File: src/rtl/pcs_pkg.sv
// Shared PCS types and constants: timer channel status encoding,
// standard EEE/LPI timer durations and their channel slots in the timer bank.
package pcs_pkg;

   typedef enum logic [1:0] {
      TIMER_IDLE    = 2'b00,
      TIMER_RUNNING = 2'b01,
      TIMER_DONE    = 2'b10
   } timer_state_t;

   // Durations in 8 ns PCS ticks
   localparam int unsigned TQ_TIMER_VALUE = 2_750_000;
   localparam int unsigned TW_TIMER_VALUE = 1_375;
   localparam int unsigned WF_TIMER_VALUE = 125_000;

   localparam int unsigned TMR_TQ = 0;
   localparam int unsigned TMR_TW = 1;
   localparam int unsigned TMR_WF = 2;

endpackage

File: src/rtl/pcs_timer_channel.sv
// One down-count timer channel: IDLE/RUNNING/DONE FSM plus remaining-count register,
// one-shot or auto-reload, counting only on cycles where the shared tick is high.
module pcs_timer_channel
   import pcs_pkg::*;
#(
   parameter int CNT_W = 22
) (
   input  logic             clk,
   input  logic             reset,
   input  logic             tick,
   input  logic             start,
   input  logic             stop,
   input  logic             auto_reload,
   input  logic [CNT_W-1:0] duration,
   output logic [1:0]       state,
   output logic             timer_done,
   output logic             done_pulse,
   output logic [CNT_W-1:0] count
);

   // start and stop are single-cycle strobes sampled at the clock edge;
   // start beats stop, and both beat a coinciding expiry (which then emits no pulse).
   timer_state_t     state_q, state_d;
   logic [CNT_W-1:0] count_q, count_d;
   logic             mode_q, mode_d;
   logic             pulse_q, pulse_d;

   always_ff @(posedge clk or posedge reset) begin
      if (reset) begin
         state_q <= TIMER_IDLE;
         count_q <= '0;
         mode_q  <= 1'b0;
         pulse_q <= 1'b0;
      end else begin
         state_q <= state_d;
         count_q <= count_d;
         mode_q  <= mode_d;
         pulse_q <= pulse_d;
      end
   end

   always_comb begin
      state_d = state_q;
      count_d = count_q;
      mode_d  = mode_q;
      pulse_d = 1'b0;
      if (start) begin
         mode_d = auto_reload;
         if (duration == '0) begin
            state_d = TIMER_DONE;
            count_d = '0;
            pulse_d = 1'b1;
         end else begin
            state_d = TIMER_RUNNING;
            count_d = duration;
         end
      end else if (stop) begin
         state_d = TIMER_IDLE;
         count_d = '0;
      end else begin
         case (state_q)
            TIMER_IDLE: ;
            TIMER_RUNNING: begin
               if (tick) begin
                  if (count_q > CNT_W'(1)) begin
                     count_d = count_q - CNT_W'(1);
                  end else begin
                     pulse_d = 1'b1;
                     // A periodic channel whose reload value is zero parks in DONE
                     if (mode_q && (duration != '0)) begin
                        count_d = duration;
                     end else begin
                        count_d = '0;
                        state_d = TIMER_DONE;
                     end
                  end
               end
            end
            TIMER_DONE: ;
            default: begin
               state_d = TIMER_IDLE;
               count_d = '0;
            end
         endcase
      end
   end

   always_comb begin
      state      = state_q;
      timer_done = (state_q == TIMER_DONE);
      done_pulse = pulse_q;
      count      = count_q;
   end

endmodule

File: src/rtl/pcs_timer_bank.sv
// Bank of NUM_TIMERS independent PCS timer channels sharing one tick enable;
// per-channel controls and status are packed side by side, channel 0 in the low bits.
module pcs_timer_bank
   import pcs_pkg::*;
#(
   parameter int NUM_TIMERS = 3,
   parameter int CNT_W      = 22
) (
   input  logic                        clk,
   input  logic                        reset,
   input  logic                        tick,
   input  logic [NUM_TIMERS-1:0]       start,
   input  logic [NUM_TIMERS-1:0]       stop,
   input  logic [NUM_TIMERS-1:0]       auto_reload,
   input  logic [NUM_TIMERS*CNT_W-1:0] duration,
   output logic [NUM_TIMERS*2-1:0]     timer_state,
   output logic [NUM_TIMERS-1:0]       timer_done,
   output logic [NUM_TIMERS-1:0]       done_pulse,
   output logic [NUM_TIMERS*CNT_W-1:0] count
);

   for (genvar i = 0; i < NUM_TIMERS; i++) begin : g_ch
      pcs_timer_channel #(
         .CNT_W(CNT_W)
      ) u_ch (
         .clk        (clk),
         .reset      (reset),
         .tick       (tick),
         .start      (start[i]),
         .stop       (stop[i]),
         .auto_reload(auto_reload[i]),
         .duration   (duration[i*CNT_W +: CNT_W]),
         .state      (timer_state[i*2 +: 2]),
         .timer_done (timer_done[i]),
         .done_pulse (done_pulse[i]),
         .count      (count[i*CNT_W +: CNT_W])
      );
   end

endmodule

File: config.mk
export PLATFORM = asap7
export DESIGN_NAME = pcs_timer_bank
export DESIGN_NICKNAME = d
export VERILOG_FILES = /design/src/rtl/pcs_pkg.sv /design/src/rtl/pcs_timer_channel.sv /design/src/rtl/pcs_timer_bank.sv
export SDC_FILE = /design/constraint.sdc
export NUM_CORES = 1
export LEC_CHECK = 0
export BUFFER_PORTS_ARGS = -buffer_cell BUFx2_ASAP7_75t_R
export CAP_MARGIN = 20
export CORE_AREA = 1.5 1.5 18 18.2
export CORNER = BC
export DETAILED_ROUTE_END_ITERATION = 7
export DIE_AREA = 0 0 19.5 19.7
export SETUP_SLACK_MARGIN = 30.0
export SLEW_MARGIN = 30
export SYNTH_ARGS = -nofsm -noshare
export SYNTH_HDL_FRONTEND = slang
export SYNTH_HIERARCHICAL = 1
export SYNTH_MINIMUM_KEEP_SIZE = 0
export SYNTH_SLANG_ARGS = --single-unit
export TNS_END_PERCENT = 10
File: constraint.sdc
# times in ps, capacitances in fF
create_clock -name clk -period 210 [get_ports clk]
set_input_delay 42 -clock clk [delete_from_list [all_inputs] [get_ports clk]]
set_output_delay 42 -clock clk [all_outputs]
set_load 5 [all_outputs]
# Word-level counts from Yosys, hierarchy flattened
# Index checks and enable logic that the tools add are counted.
[word_totals]
regBits = 78
in_bits = 78
out_inout_bits = 78
word_cells = 117
[op_classes]
n_addsub = 3
order_cmp = 3
eq_ne = 18
n_mux = 60
n_reduce_logical = 21
[op_table]
columns = ["cell", "count"]
rows = [
  ["2-to-1 mux 22 bit", 18],
  ["one-hot mux 22 bit (2 select lines)", 3],
  ["> comparator 22 x 1 -> 1 bit (second input constant)", 3],
  ["logical NOT 22 bit", 3],
  ["nonzero test 22 bit", 3],
  ["subtractor 22 x 1 -> 22 bit (second input constant)", 3],
  ["2-to-1 mux 2 bit", 18],
  ["!= test 4 bit (second input constant)", 9],
  ["2-to-1 mux 1 bit", 18],
  ["one-hot mux 2 bit (2 select lines)", 3],
  ["AND reduction 4 bit", 3],
  ["!= test 3 x 1 -> 1 bit (second input constant)", 3],
  ["== test 2 x 1 -> 1 bit (second input constant)", 3],
  ["== test 2 bit (second input constant)", 3],
  ["logical NOT 2 bit", 3],
  ["AND reduction 2 bit", 3],
  ["OR reduction 2 bit", 3],
  ["logical AND 1 bit", 3],
]

# Depth between registers and ports, before layout
# Gate-level depths: netlist (run 1).
[depth]
depth_word = 8
depth_mapped = 9
mapped_depth_nobuf = 6

# By module
# Netlist (run 1), hierarchy kept.
[by_module_without_submodules]
columns = ["module", "instances", "cells_each", "area_each_um2", "seq_area_each_um2"]
rows = [
  ["pcs_timer_channel at g_ch[0].u_ch ...", 2, 237, 31.143, 9.856],
  ["pcs_timer_channel at g_ch[2].u_ch", 1, 229, 30.735, 9.856],
]

# Least setup slack after synthesis (run 1)
# No wires, ideal clock.
[synth_path]
path_type = "reg-to-reg"
start = "register g_ch[2].u_ch.count_q[4]"
end = "register g_ch[2].u_ch.count_q[15]"
setup_time_ps = 6.0
arrival_ps = 222.4
t_required_ps = 204.0
setup_slack_ps = -18.4
path_stages_with_launch = 9
path_buffers = 2
synth_period_minus_slack_ps = 228.4
path_cell_list = "DFFASRHQNx1 BUFx6f AND4x2 AND4x1 BUFx3 AND4x1 XNOR2x2 AO32x1 AO222x2"
[synth_via]
elab_chain_len = 6
elab_cells_between_ends = 7
classes_between = "add/sub (1); order compare (1); mux (5)"
[synth_lines]
columns = ["item", "line_no", "source"]
rows = [
  ["start: declaration", "pcs_timer_channel.sv:24", "logic [CNT_W-1:0] count_q, count_d;"],
  ["start signal: assignment", "pcs_timer_channel.sv:36", "count_q <= count_d;"],
  ["subtractor 22 x 1 -> 22 bit / > comparator 22 x 1 -> 1 bit (equally long branches)", "pcs_timer_channel.sv:66, pcs_timer_channel.sv:65", ""],
  ["2-to-1 mux 22 bit (*)", "pcs_timer_channel.sv:65", "if (count_q > CNT_W'(1)) begin"],
  ["2-to-1 mux 22 bit (*)", "pcs_timer_channel.sv:64", "if (tick) begin"],
  ["one-hot mux 22 bit (2 select lines) (*)", "pcs_timer_channel.sv:61", "case (state_q)"],
  ["2-to-1 mux 22 bit (*)", "pcs_timer_channel.sv:57", "end else if (stop) begin"],
  ["2-to-1 mux 22 bit (*)", "pcs_timer_channel.sv:47", "if (start) begin"],
]
# Every way passes the cells marked *; elsewhere a longest branch is shown, timed or not. The select of a mux whose other input is x is not followed.
# A chain may end at the register's enable or synchronous reset.

# Worst setup path in the final report (run 1)
[layout_path]
start = "register g_ch[0].u_ch.count_q[11]"
end = "register g_ch[0].u_ch.count_q[0]"
[layout_via]
elab_chain_len = 6
[layout_lines]
columns = ["item", "line_no"]
rows = [
  ["start: declaration", "pcs_timer_channel.sv:24"],
  ["start signal: assignment", "pcs_timer_channel.sv:36"],
  ["> comparator 22 x 1 -> 1 bit", "pcs_timer_channel.sv:65"],
  ["2-to-1 mux 22 bit", "pcs_timer_channel.sv:65"],
  ["2-to-1 mux 22 bit", "pcs_timer_channel.sv:64"],
  ["one-hot mux 22 bit (2 select lines)", "pcs_timer_channel.sv:61"],
  ["2-to-1 mux 22 bit", "pcs_timer_channel.sv:57"],
  ["2-to-1 mux 22 bit", "pcs_timer_channel.sv:47"],
]
# Every way passes these cells. The select of a mux whose other input is x is not followed.

==> metrics.txt, run 1 <==
outcome=finished with violations; failing checks=negative setup slack; Ports=156; crit share post-route=104%; detailed-router iteration count before antenna repair=4; PwrDens=15700 nW/um^2; largest cells by area after synthesis=DFFASRHQNx1, XNOR2x2, AO21x1; synthesized area=93.0 um^2; nets@finish=1152; share of the synthesized area in the top cell type=31.8%; CTS buffer count=9; Filler cells=1466; worst hold path class=in2async; routed via count=9009; Max Freq=4580 MHz; fin crit period=218 ps; Synth Warn #=35; row count=61; Hold Fails Final Rpt=0; Avg Cell Area, Syn=0.132 um^2; I/O Buffers=155; Crit. End Element=flip-flop; pin count of the biggest net entering global routing=30; placed cell count=1170; htree depth=3; Post-Syn Instances=703; CP Max Fanout=5; share of layout cells above drive strength 1=53.6%; Die Wd=19.5 um; core region area=271 um^2; clk sink count=78; Main synth FF type=DFFASRHQNx1; Remaining Overflow, GRT=0; die height=19.7 um; first-pass GRT wire length=4.42 mm; Clock Path Buffers=2; Vias/cell=7.50; clk_skew=4.74 ps; Yosys top cell by area=DFFASRHQNx1; Pins Over Slew Limit=0; Commonest cells post-synth=INVx1, DFFASRHQNx1, AO21x1; synthesized flop and latch total=78; actual slew at the worst max-slew pin=91.4 ps; DP HPWL=2.34 mm; vias in the first global route=8142; Peak VDD IR=7.32 mV; CTS tree=built; Final ANT Viol Nets=0; Final setup viols=33; Async S/R FF share, synth=100%; Initial DRC Count=178; arrival time of the worst setup path=254 ps; worst endpoint required time=246 ps; Clock Pin Slew Worst Setup and Hold Paths=21 ps; count leader, synth=INVx1; RSZ-0062 raised after global routing=true; die area=384 um^2; Leakage=80.1 nW; PnR worst setup slack=-8.43 ps; startpoint type of the worst setup path=flip-flop; Setup CP Type=reg2reg; Routed WL=2.96 mm; worst-skew pair later-pin latency=52 ps; worst reg-to-reg path cell count=6; Ant. Diodes=0; area grow syn2layout=42.4%; Residual DRC=0; Seq/Total Area, Yosys=31.8%; post-synth cell types=41; GRT Total Usage=8.99%; max_cap viols=0; Non-Filler Instances=1201; CTS root buffer=BUFx4; placer's final routability congestion estimate=0.587; Routed WL per cell=2.46 um; max_slew headroom=71.4%; utilization after layout=48.8%; Initial Utilization=34.3%
==> layout make-up <==
| class | count | area, um^2 | share of cell area (%) |
|---|---|---|---|
| tie cells | 78 | 3.41 | 2.58 |
| clock buffers | 10 | 1.09 | 0.826 |
| clock inverters | 6 | 0.539 | 0.407 |
| well taps | 122 | 3.56 | 2.69 |
| flip-flops and latches | 78 | 29.6 | 22.3 |
| multi-input cells | 495 | 57.8 | 43.6 |
| inverters | 88 | 4.94 | 3.73 |
| repair buffers | 324 | 31.5 | 23.8 |
==> stage by stage <==
| step | TNS (ps) | setup WS [ps] | hold slack (ps) | area [um^2] | total power [W] |
|---|---|---|---|---|---|
| 3_3_place_gp | -334 | -10.8 | 41.6 | 122 | 0.00157 |
| 4_1_cts | -89.9 | -5.70 | 0.381 | 129 | 0.00202 |
| 2_1_floorplan | -234 | -17.3 | 40.1 | 96.6 | 0.00124 |
| 5_1_grt | -285 | -11.4 | 4.21 | 132 | 0.00213 |
| 6_report | -118 | -8.43 | 6.12 | 132 | 0.00207 |
| 3_5_place_dp | -357 | -11.0 | 42.4 | 122 | 0.00157 |
==> power by group <==
part	internal [W]	total [W]	switching, W
logic	0.000598	0.00115	0.000555
registers	0.000494	0.000543	0.0000488
clock network	0.000144	0.000378	0.000234
==> flip-flops by register name, summed over array words and instances (netlist names) <==
signal	flops
g_ch.u_ch/count	66
g_ch.u_ch/state	6
g_ch.u_ch/done_pulse	3
g_ch.u_ch/mode_q	3
==> metal layers <==
metal | up-vias | global-route usage, % | wire length, um
M7 | - | 0.0147 | 1
M2 | 4970 | 20.7 | 1100
M1 | 3268 | - | -
M3 | 665 | 18.0 | 1420
M6 | 2 | 0 | 0
M4 | 102 | 2.74 | 325
M5 | 2 | 2.36 | 106
==> path summary, 6_finish.rpt <==
path / from / end / slack (ps)
worst min register to register: g_ch[1].u_ch/state[1]$_DFFE_PP0P_ / g_ch[1].u_ch/state[1]$_DFFE_PP0P_ / 42
worst max-delay path: g_ch[0].u_ch/count[11]$_DFFE_PP0P_ / g_ch[0].u_ch/count[0]$_DFFE_PP0P_ / -8
worst min-delay path: reset / g_ch[0].u_ch/mode_q$_DFFE_PP0P_ / 6
max in group asynchronous: reset / g_ch[1].u_ch/count[6]$_DFFE_PP0P_ / 139
worst max register to register: g_ch[0].u_ch/count[11]$_DFFE_PP0P_ / g_ch[0].u_ch/count[0]$_DFFE_PP0P_ / -8
min in group clk: duration[30] / g_ch[1].u_ch/count[8]$_DFFE_PP0P_ / 10
==> layout by cell type (no fill, tap or decap), types with 6 or more instances in the layout <==
| cell type | count |
|---|---|
| OR5x1 | 6 |
| AND2x4 | 12 |
| TIEHIx1 | 78 |
| AND4x1 | 25 |
| BUFx4 | 9 |
| AND4x2 | 9 |
| NOR2x1 | 11 |
| INVx3 | 23 |
| BUFx3 | 156 |
| NAND2x1 | 27 |
| AO21x1 | 71 |
| OAI21x1 | 10 |
| AO32x1 | 27 |
| AO222x2 | 21 |
| OR4x1 | 9 |
| AND5x2 | 8 |
| XNOR2x2 | 41 |
| OA211x2 | 12 |
| AND3x1 | 49 |
| AND2x2 | 29 |
| BUFx2 | 90 |
| INVx2 | 29 |
| OA21x2 | 33 |
| AOI22x1 | 10 |
| OR3x1 | 13 |
| BUFx6f | 76 |
| INVx1 | 37 |
| DFFASRHQNx1 | 78 |
| AOI21x1 | 24 |
| AO221x1 | 11 |
==> worst max-delay path: stages, from the launching register on <==
cell	delay [ps]
DFFASRHQNx1	50
AND4x2	36
AND5x2	33
AND4x2	34
AND2x4	16
AO21x1	12
OA211x2	19
==> kinds of logic after synthesis <==
kind of cell,count (synthesis),share of synthesized area (%)
buffers and inverters,127,7.92
flip-flops,78,31.8
AND/OR/NAND/NOR,219,23.4
XOR/XNOR,41,7.07
AO/OA/AOI/OAI,235,29.6
other,3,0.141
==> repair_timing <==
| action | in CTS | in global routing |
|---|---|---|
| hold buffers | 0 | 1 |
| hold endpoints to repair | 0 | 1 |
| gates cloned | 0 | 0 |
| endpoints found under the setup margin | 145 | 149 |
| gates resized for setup | 161 | 130 |
| setup buffers | 7 | 7 |
| pin swaps | 79 | 52 |
Power figures use the tool's default switching activity.
==> run 2: changes to the inputs <==
- CELL_PAD_IN_SITES_DETAIL_PLACEMENT: not set -> 1
- CELL_PAD_IN_SITES_GLOBAL_PLACEMENT: not set -> 2
- CORE_AREA: 1.5 1.5 18 18.2 -> 1.5 1.5 18.4 18.6
- DIE_AREA: 0 0 19.5 19.7 -> 0 0 19.9 20.1
- PLACE_DENSITY_LB_ADDON: not set -> 0.1
- SYNTH_HIERARCHICAL: 1 -> not set
- SYNTH_MINIMUM_KEEP_SIZE: 0 -> not set
==> run 2 against run 1 <==
Compared with the run above: the flow still finishes with violations (negative setup slack); final cell count increased by 1.5%; critical endpoint is now g_ch[2].u_ch.count[20]$_DFFE_PP0P_; global-route usage increased by 0.48 points; final area increased by 2.8%; sequential power decreased by 2%; fmax increased by 1.6%; largest power group unchanged.
==> metrics.txt, run 2 <==
Clock Path Buffers=2 (unchanged); PwrDens=15000 nW/um^2 (-4.1%); Pins Over Slew Limit=0 (unchanged); Yosys top cell by area=DFFASRHQNx1; I/O Buffers=155 (unchanged); Synth Warn #=1 (-97%); Final ANT Viol Nets=0 (unchanged); CTS root buffer=BUFx4; simple-gate share of the synthesized area=22.0% (-1.4 points); outcome=finished with violations; Initial Utilization=32.9% (-1.4 points); post-synth cell types=41 (unchanged); max_slew headroom=74.9% (+3.5 points); Initial DRC Count=233 (+31%); clk_skew=5.32 ps (+0.580 ps); Seq/Total Area, Yosys=31.9% (+0.13 points); commonest non-fill, non-tap cell in the layout=BUFx3; Final setup viols=13 (-61%); CTS tree=built; synthesized flop and latch total=78 (unchanged); Vias/cell=7.37 (-1.8%); synthesized area=92.7 um^2 (-0.39%); Avg Cell Area, Syn=0.131 um^2 (-1.1%); Routed WL=3.21 mm (+8.7%); CTS buffer count=9 (unchanged); utilization after layout=48.2% (-0.57 points); max reg flops=66 (unchanged); vias in the first global route=8637 (+6.1%); row count=62 (+1.6%); first-pass GRT wire length=4.85 mm (+9.9%); detailed-router iteration count before antenna repair=6 (+2); Worst Setup Slack post-DPL=-11.2 ps (-0.148 ps); Setup CP Type=reg2reg; pin count of the biggest net entering global routing=30 (unchanged); share of the synthesized area in the top cell type=31.9% (+0.13 points); routed via count=8980 (-0.32%); worst reg-to-reg path cell count=6 (unchanged); largest cells by area after synthesis=DFFASRHQNx1, AO21x1, XNOR2x2; worst endpoint required time=255 ps (+9 ps); nets@finish=1168 (+1.4%); Main synth FF type=DFFASRHQNx1; crit share post-route=102% (-1.6 points); DR WL M3=1.63 mm (+14%); PnR worst setup slack=-5.03 ps (+3.39 ps); r2r startpoint=g_ch[2].u_ch.count[4]$_DFFE_PP0P_; Hold Fails Final Rpt=0 (unchanged); clk sink count=78 (unchanged); Clock Pin Slew Worst Setup and Hold Paths=20 ps (about the same); placer's final routability congestion estimate=0.579 (-1.5%); WL M2=1.21 mm (+9.9%); count leader, synth=INVx1; Die Wd=19.9 um (+2.1%); Leakage=84.2 nW (+5.1%); core region area=282 um^2 (+4.0%); Max Freq=4650 MHz (+1.6%); htree depth=3 (unchanged); Remaining Overflow, GRT=0 (unchanged); Ports=156 (unchanged); Hold Path Stages=2; worst-skew pair later-pin latency=51 ps (about the same); post-route setup TNS=-20.1 ps (+97.9 ps); GRT Total Usage=9.47% (+0.48 points); largest family of logic cells by synthesized area=compound AO/OA/AOI/OAI gates; RSZ-0062 raised after global routing=true; Residual DRC=0 (unchanged); failing checks=negative setup slack; hold slack=6.38 ps (+0.258 ps); DP HPWL=2.56 mm (+9.5%); startpoint type of the worst setup path=flip-flop; Routed WL per cell=2.63 um (+7.1%); fin crit period=215 ps (-3.39 ps); adder-cell share of the synthesized area=0% (unchanged); Crit. End Element=flip-flop; M4 wire length=275 um (-15%); Compound-Gate Fraction of Synth Area=31.0% (+1.3 points); area grow syn2layout=46.9%; most frequent cells in the layout=BUFx3, BUFx6f, BUFx2; max_cap viols=0 (unchanged); Critical Path End=g_ch[2].u_ch.count[20]$_DFFE_PP0P_; Async S/R FF share, synth=100% (unchanged); actual slew at the worst max-slew pin=80.3 ps (-11.1 ps); die height=20.1 um (+2.0%); r2r endpoint=g_ch[2].u_ch.count[20]$_DFFE_PP0P_; R2R Setup Slk=-5 ps (+3 ps); Ant. Diodes=0 (unchanged); Commonest cells post-synth=INVx1, AO21x1, DFFASRHQNx1; origin of the worst setup path=g_ch[2].u_ch.count[4]$_DFFE_PP0P_; share of layout cells above drive strength 1=55.7% (+2.1 points); die area=400 um^2 (+4.1%); worst hold path class=in2reg; post-synthesis xor/xnor area fraction=6.75% (-0.32 points); CP Max Fanout=5 (unchanged); arrival time of the worst setup path=260 ps (+6 ps); uppermost layer routed=M5; Post-Syn Instances=708 (+0.71%); Peak VDD IR=3.35 mV (-54%)
run 2: how the worst min path moves through the flow:
stage / start / end / slack [ps]
floorplan: g_ch[0].u_ch.state[1]$_DFFE_PP0P_ / g_ch[0].u_ch.state[1]$_DFFE_PP0P_ / 40
global placement: g_ch[0].u_ch.state[1]$_DFFE_PP0P_ / g_ch[0].u_ch.state[1]$_DFFE_PP0P_ / 42
detailed placement: g_ch[0].u_ch.state[1]$_DFFE_PP0P_ / g_ch[0].u_ch.state[1]$_DFFE_PP0P_ / 42
CTS: duration[21] / g_ch[0].u_ch.count[21]$_DFFE_PP0P_ / 5
global route: duration[21] / g_ch[0].u_ch.count[21]$_DFFE_PP0P_ / 4
finish: duration[21] / g_ch[0].u_ch.count[21]$_DFFE_PP0P_ / 6
run 2: timing repair:
item	4_1_cts	5_1_grt
endpoints found under the setup margin	142	149
setup buffers	9	9
hold buffers	0	0
pin swaps	92	61
gates cloned	2	1
hold endpoints to repair	0	0
gates resized for setup	278	62
run 2: cells by family (layout without fill, tap and decap cells):
kind of cell              Yosys count  after routing
AOI/OAI and AO/OA                 244            244
xor gates and xnor gates           39             39
buffers and inverters             137            446
DFF                                78             78
other                               1             78
and+or+nand+nor                   209            210
run 2: per-layer routing:
layer	up-vias	GRT usage, %
M7	-	0
M6	0	0
M5	0	2.15
M4	94	2.50
M3	522	19.8
M2	5072	21.4
M1	3292	-
run 2: worst max-delay path: stages (launching register included):
cell and delay, ps:
DFFASRHQNx1 56, AND4x1 25, AND4x2 35, AND4x1 27, XNOR2x2 25, AO21x1 14, OA211x2 25
run 2: metrics by stage:
step | cells | power, W | instance area [um^2]
after floorplan | 785 | 0.00115 | 97.1
after global placement | 1182 | 0.00144 | 123
after detailed placement | 1182 | 0.00145 | 123
after CTS | 1209 | 0.00202 | 134
after global routing | 1219 | 0.00211 | 136
final | 1219 | 0.00204 | 136
run 2: layout make-up:
type / instances / area, um^2
fillers: 1935 / 146
multi-input cells: 493 / 58.1
repair buffers: 339 / 33.9
flip-flops and latches: 78 / 29.6
inverters: 91 / 5.39
well taps: 124 / 3.62
tie cells: 78 / 3.41
clock buffers: 15 / 2.04
clock inverters: 1 / 0.0729
run 2: power breakdown:
group	leakage, nW	switching (W)	internal [W]	total, W
combinational	73.7	0.000514	0.000540	0.00105
clock	1.77	0.000209	0.000249	0.000459
sequential	8.77	0.0000461	0.000486	0.000532
total	84.2	0.000770	0.00127	0.00204
==> run 3: changes to the inputs <==
- CORE_AREA: 1.5 1.5 18.4 18.6 -> 1.5 1.5 20.9 21.1
- DIE_AREA: 0 0 19.9 20.1 -> 0 0 22.4 22.6
==> run 3 against run 2 <==
Compared with the run above: via count is 0.55% lower; critical endpoint is now g_ch[0].u_ch.count[16]$_DFFE_PP0P_; global-route usage fell by 1.3 points; sequential share of layout area down 0.18 points; clock-buffer cell count is 2 lower; sequential power about the same; critical path type unchanged; the run still ends with negative setup slack unresolved.
==> metrics.txt, run 3 (same netlist as run 2, synthesis figures left out) <==
htree depth=3 (unchanged); CP Max Fanout=7 (+2); row count=72 (+16%); Setup CP Type=reg2reg; worst endpoint required time=246 ps (-8 ps); Pins Over Slew Limit=0 (unchanged); CP delay by family, top=simple AND/OR/NAND/NOR gates; Power Total=0.00200 W (-2.2%); clk_skew=3.01 ps (-2.32 ps); detailed-router iteration count before antenna repair=4 (-2); GR Util M3=15.9% (-3.9 points); Die Wd=22.4 um (+13%); first-pass GRT wire length=5.08 mm (+4.7%); worst-skew pair later-pin latency=50 ps (about the same); Leakage=84.8 nW (+0.71%); Max Freq=4660 MHz (+0.29%); PwrDens=14600 nW/um^2 (-3.0%); actual slew at the worst max-slew pin=79.2 ps (-1.13 ps); Clock Pin Slew Worst Setup and Hold Paths=19 ps (about the same); CTS tree=built; share of layout cells above drive strength 1=55.5% (-0.23 points); Ant. Diodes=0 (unchanged); Initial Utilization=24.6% (-8.3 points); Routed WL per cell=2.78 um (+5.6%); nets@finish=1181 (+1.1%); failing checks=negative setup slack; max reg flops=66 (unchanged); Worst Setup Slack post-DPL=-15.8 ps (-4.60 ps); routed via count=8931 (-0.55%); Hold Fails Final Rpt=0 (unchanged); Remaining Overflow, GRT=0 (unchanged); Peak VDD IR=3.05 mV (-9.0%); pin count of the biggest net entering global routing=36 (+20%); Routed WL=3.47 mm (+8.2%); Filler cells=2281 (+18%); max_slew headroom=75.3% (+0.35 points); core region area=377 um^2 (+34%); GRT Total Usage=8.13% (-1.3 points); DP HPWL=2.75 mm (+7.2%); commonest non-fill, non-tap cell in the layout=BUFx3; max_cap viols=0 (unchanged); worst-path cell chain=AND4x2 > AND4x2 > AND3x4 > AO21x1 > AO221x1 > OA21x2; outcome=finished with violations; PnR worst setup slack=-4.42 ps (+0.613 ps); M4 GRT Util=2.19% (-0.32 points); I/O Buffers=155 (unchanged); arrival time of the worst setup path=251 ps (-9 ps); die area=506 um^2 (+27%); vias in the first global route=8372 (-3.1%); CP most frequent cell=AND4x2; CP bufs+invs=0 (unchanged); die height=22.6 um (+12%); area grow syn2layout=48.1%; Final ANT Viol Nets=0 (unchanged); Initial DRC Count=212 (-9.0%); Clock Path Buffers=2 (unchanged); Critical-path top delay cell=DFFASRHQNx1; Residual DRC=0 (unchanged); Crit. End Element=flip-flop; grt peak-use layer=M2; post-route setup TNS=-33.4 ps (-13.3 ps); worst hold path class=in2reg; placer's final routability congestion estimate=0.582 (+0.62%); fin crit period=214 ps (-0.613 ps); grt M2 use=19.1% (-2.3 points); CTS buffer count=9 (unchanged); CTS root buffer=BUFx4; startpoint type of the worst setup path=flip-flop; Ports=156 (unchanged); Final setup viols=20 (+7); most frequent cells in the layout=BUFx3, BUFx2, BUFx6f; Vias/cell=7.15 (-2.9%); clk sink count=78 (unchanged); RSZ-0062 raised after global routing=true; Slowest Stage Delay on Critical Path=47 ps (-9 ps); crit share post-route=102% (-0.29 points)
run 3: repair_timing:
action	CTS	global route
hold buffers	1	0
pin swaps	54	71
endpoints found under the setup margin	148	149
hold endpoints to repair	9	0
resized for setup	141	173
cloned	1	1
setup buffers	14	4
run 3: report_power, final:
part           switching, W  internal, W
registers         0.0000468     0.000486
clock network      0.000206     0.000209
logic              0.000511     0.000541
run 3: per-layer routing:
metal	vias up	wire, um
M4	108	226
M2	5069	1500
M5	0	129
M3	438	1620
M6	0	0
M1	3316	-
M7	-	0
run 3: layout make-up:
type / count / area, um^2 / area share [%]
clock buffer: 13 / 1.74 / 1.26
tap: 144 / 4.20 / 3.06
inverter: 91 / 5.19 / 3.78
sequential: 78 / 29.6 / 21.5
multi-input combinational: 493 / 58.5 / 42.6
timing repair buffer: 352 / 34.7 / 25.3
tie: 78 / 3.41 / 2.49
run 3: final timing paths:
path	depth (start not counted)	slack [ps]	end	from
max	6	-4	g_ch[0].u_ch.count[16]$_DFFE_PP0P_	g_ch[0].u_ch.count[4]$_DFFE_PP0P_
min	2	7	g_ch[0].u_ch.count[21]$_DFFE_PP0P_	duration[21]
max reg2reg	6	-4	g_ch[0].u_ch.count[16]$_DFFE_PP0P_	g_ch[0].u_ch.count[4]$_DFFE_PP0P_
min reg2reg	1	44	g_ch[0].u_ch.state[1]$_DFFE_PP0P_	g_ch[0].u_ch.state[1]$_DFFE_PP0P_
max in group asynchronous	4	144	g_ch[2].u_ch.count[6]$_DFFE_PP0P_	reset
min in group asynchronous	3	11	g_ch[0].u_ch.count[4]$_DFFE_PP0P_	reset
run 3: through the flow:
step,cells,utilization [%],cell area [um^2],hold slack [ps]
after CTS,1244,35.2,133,1.84
after global routing,1249,36.4,137,1.90
after floorplan,785,-,97.1,40.0
final,1249,36.4,137,6.56
after detailed placement,1215,33.2,125,43.5
after global placement,1215,33.2,125,43.6
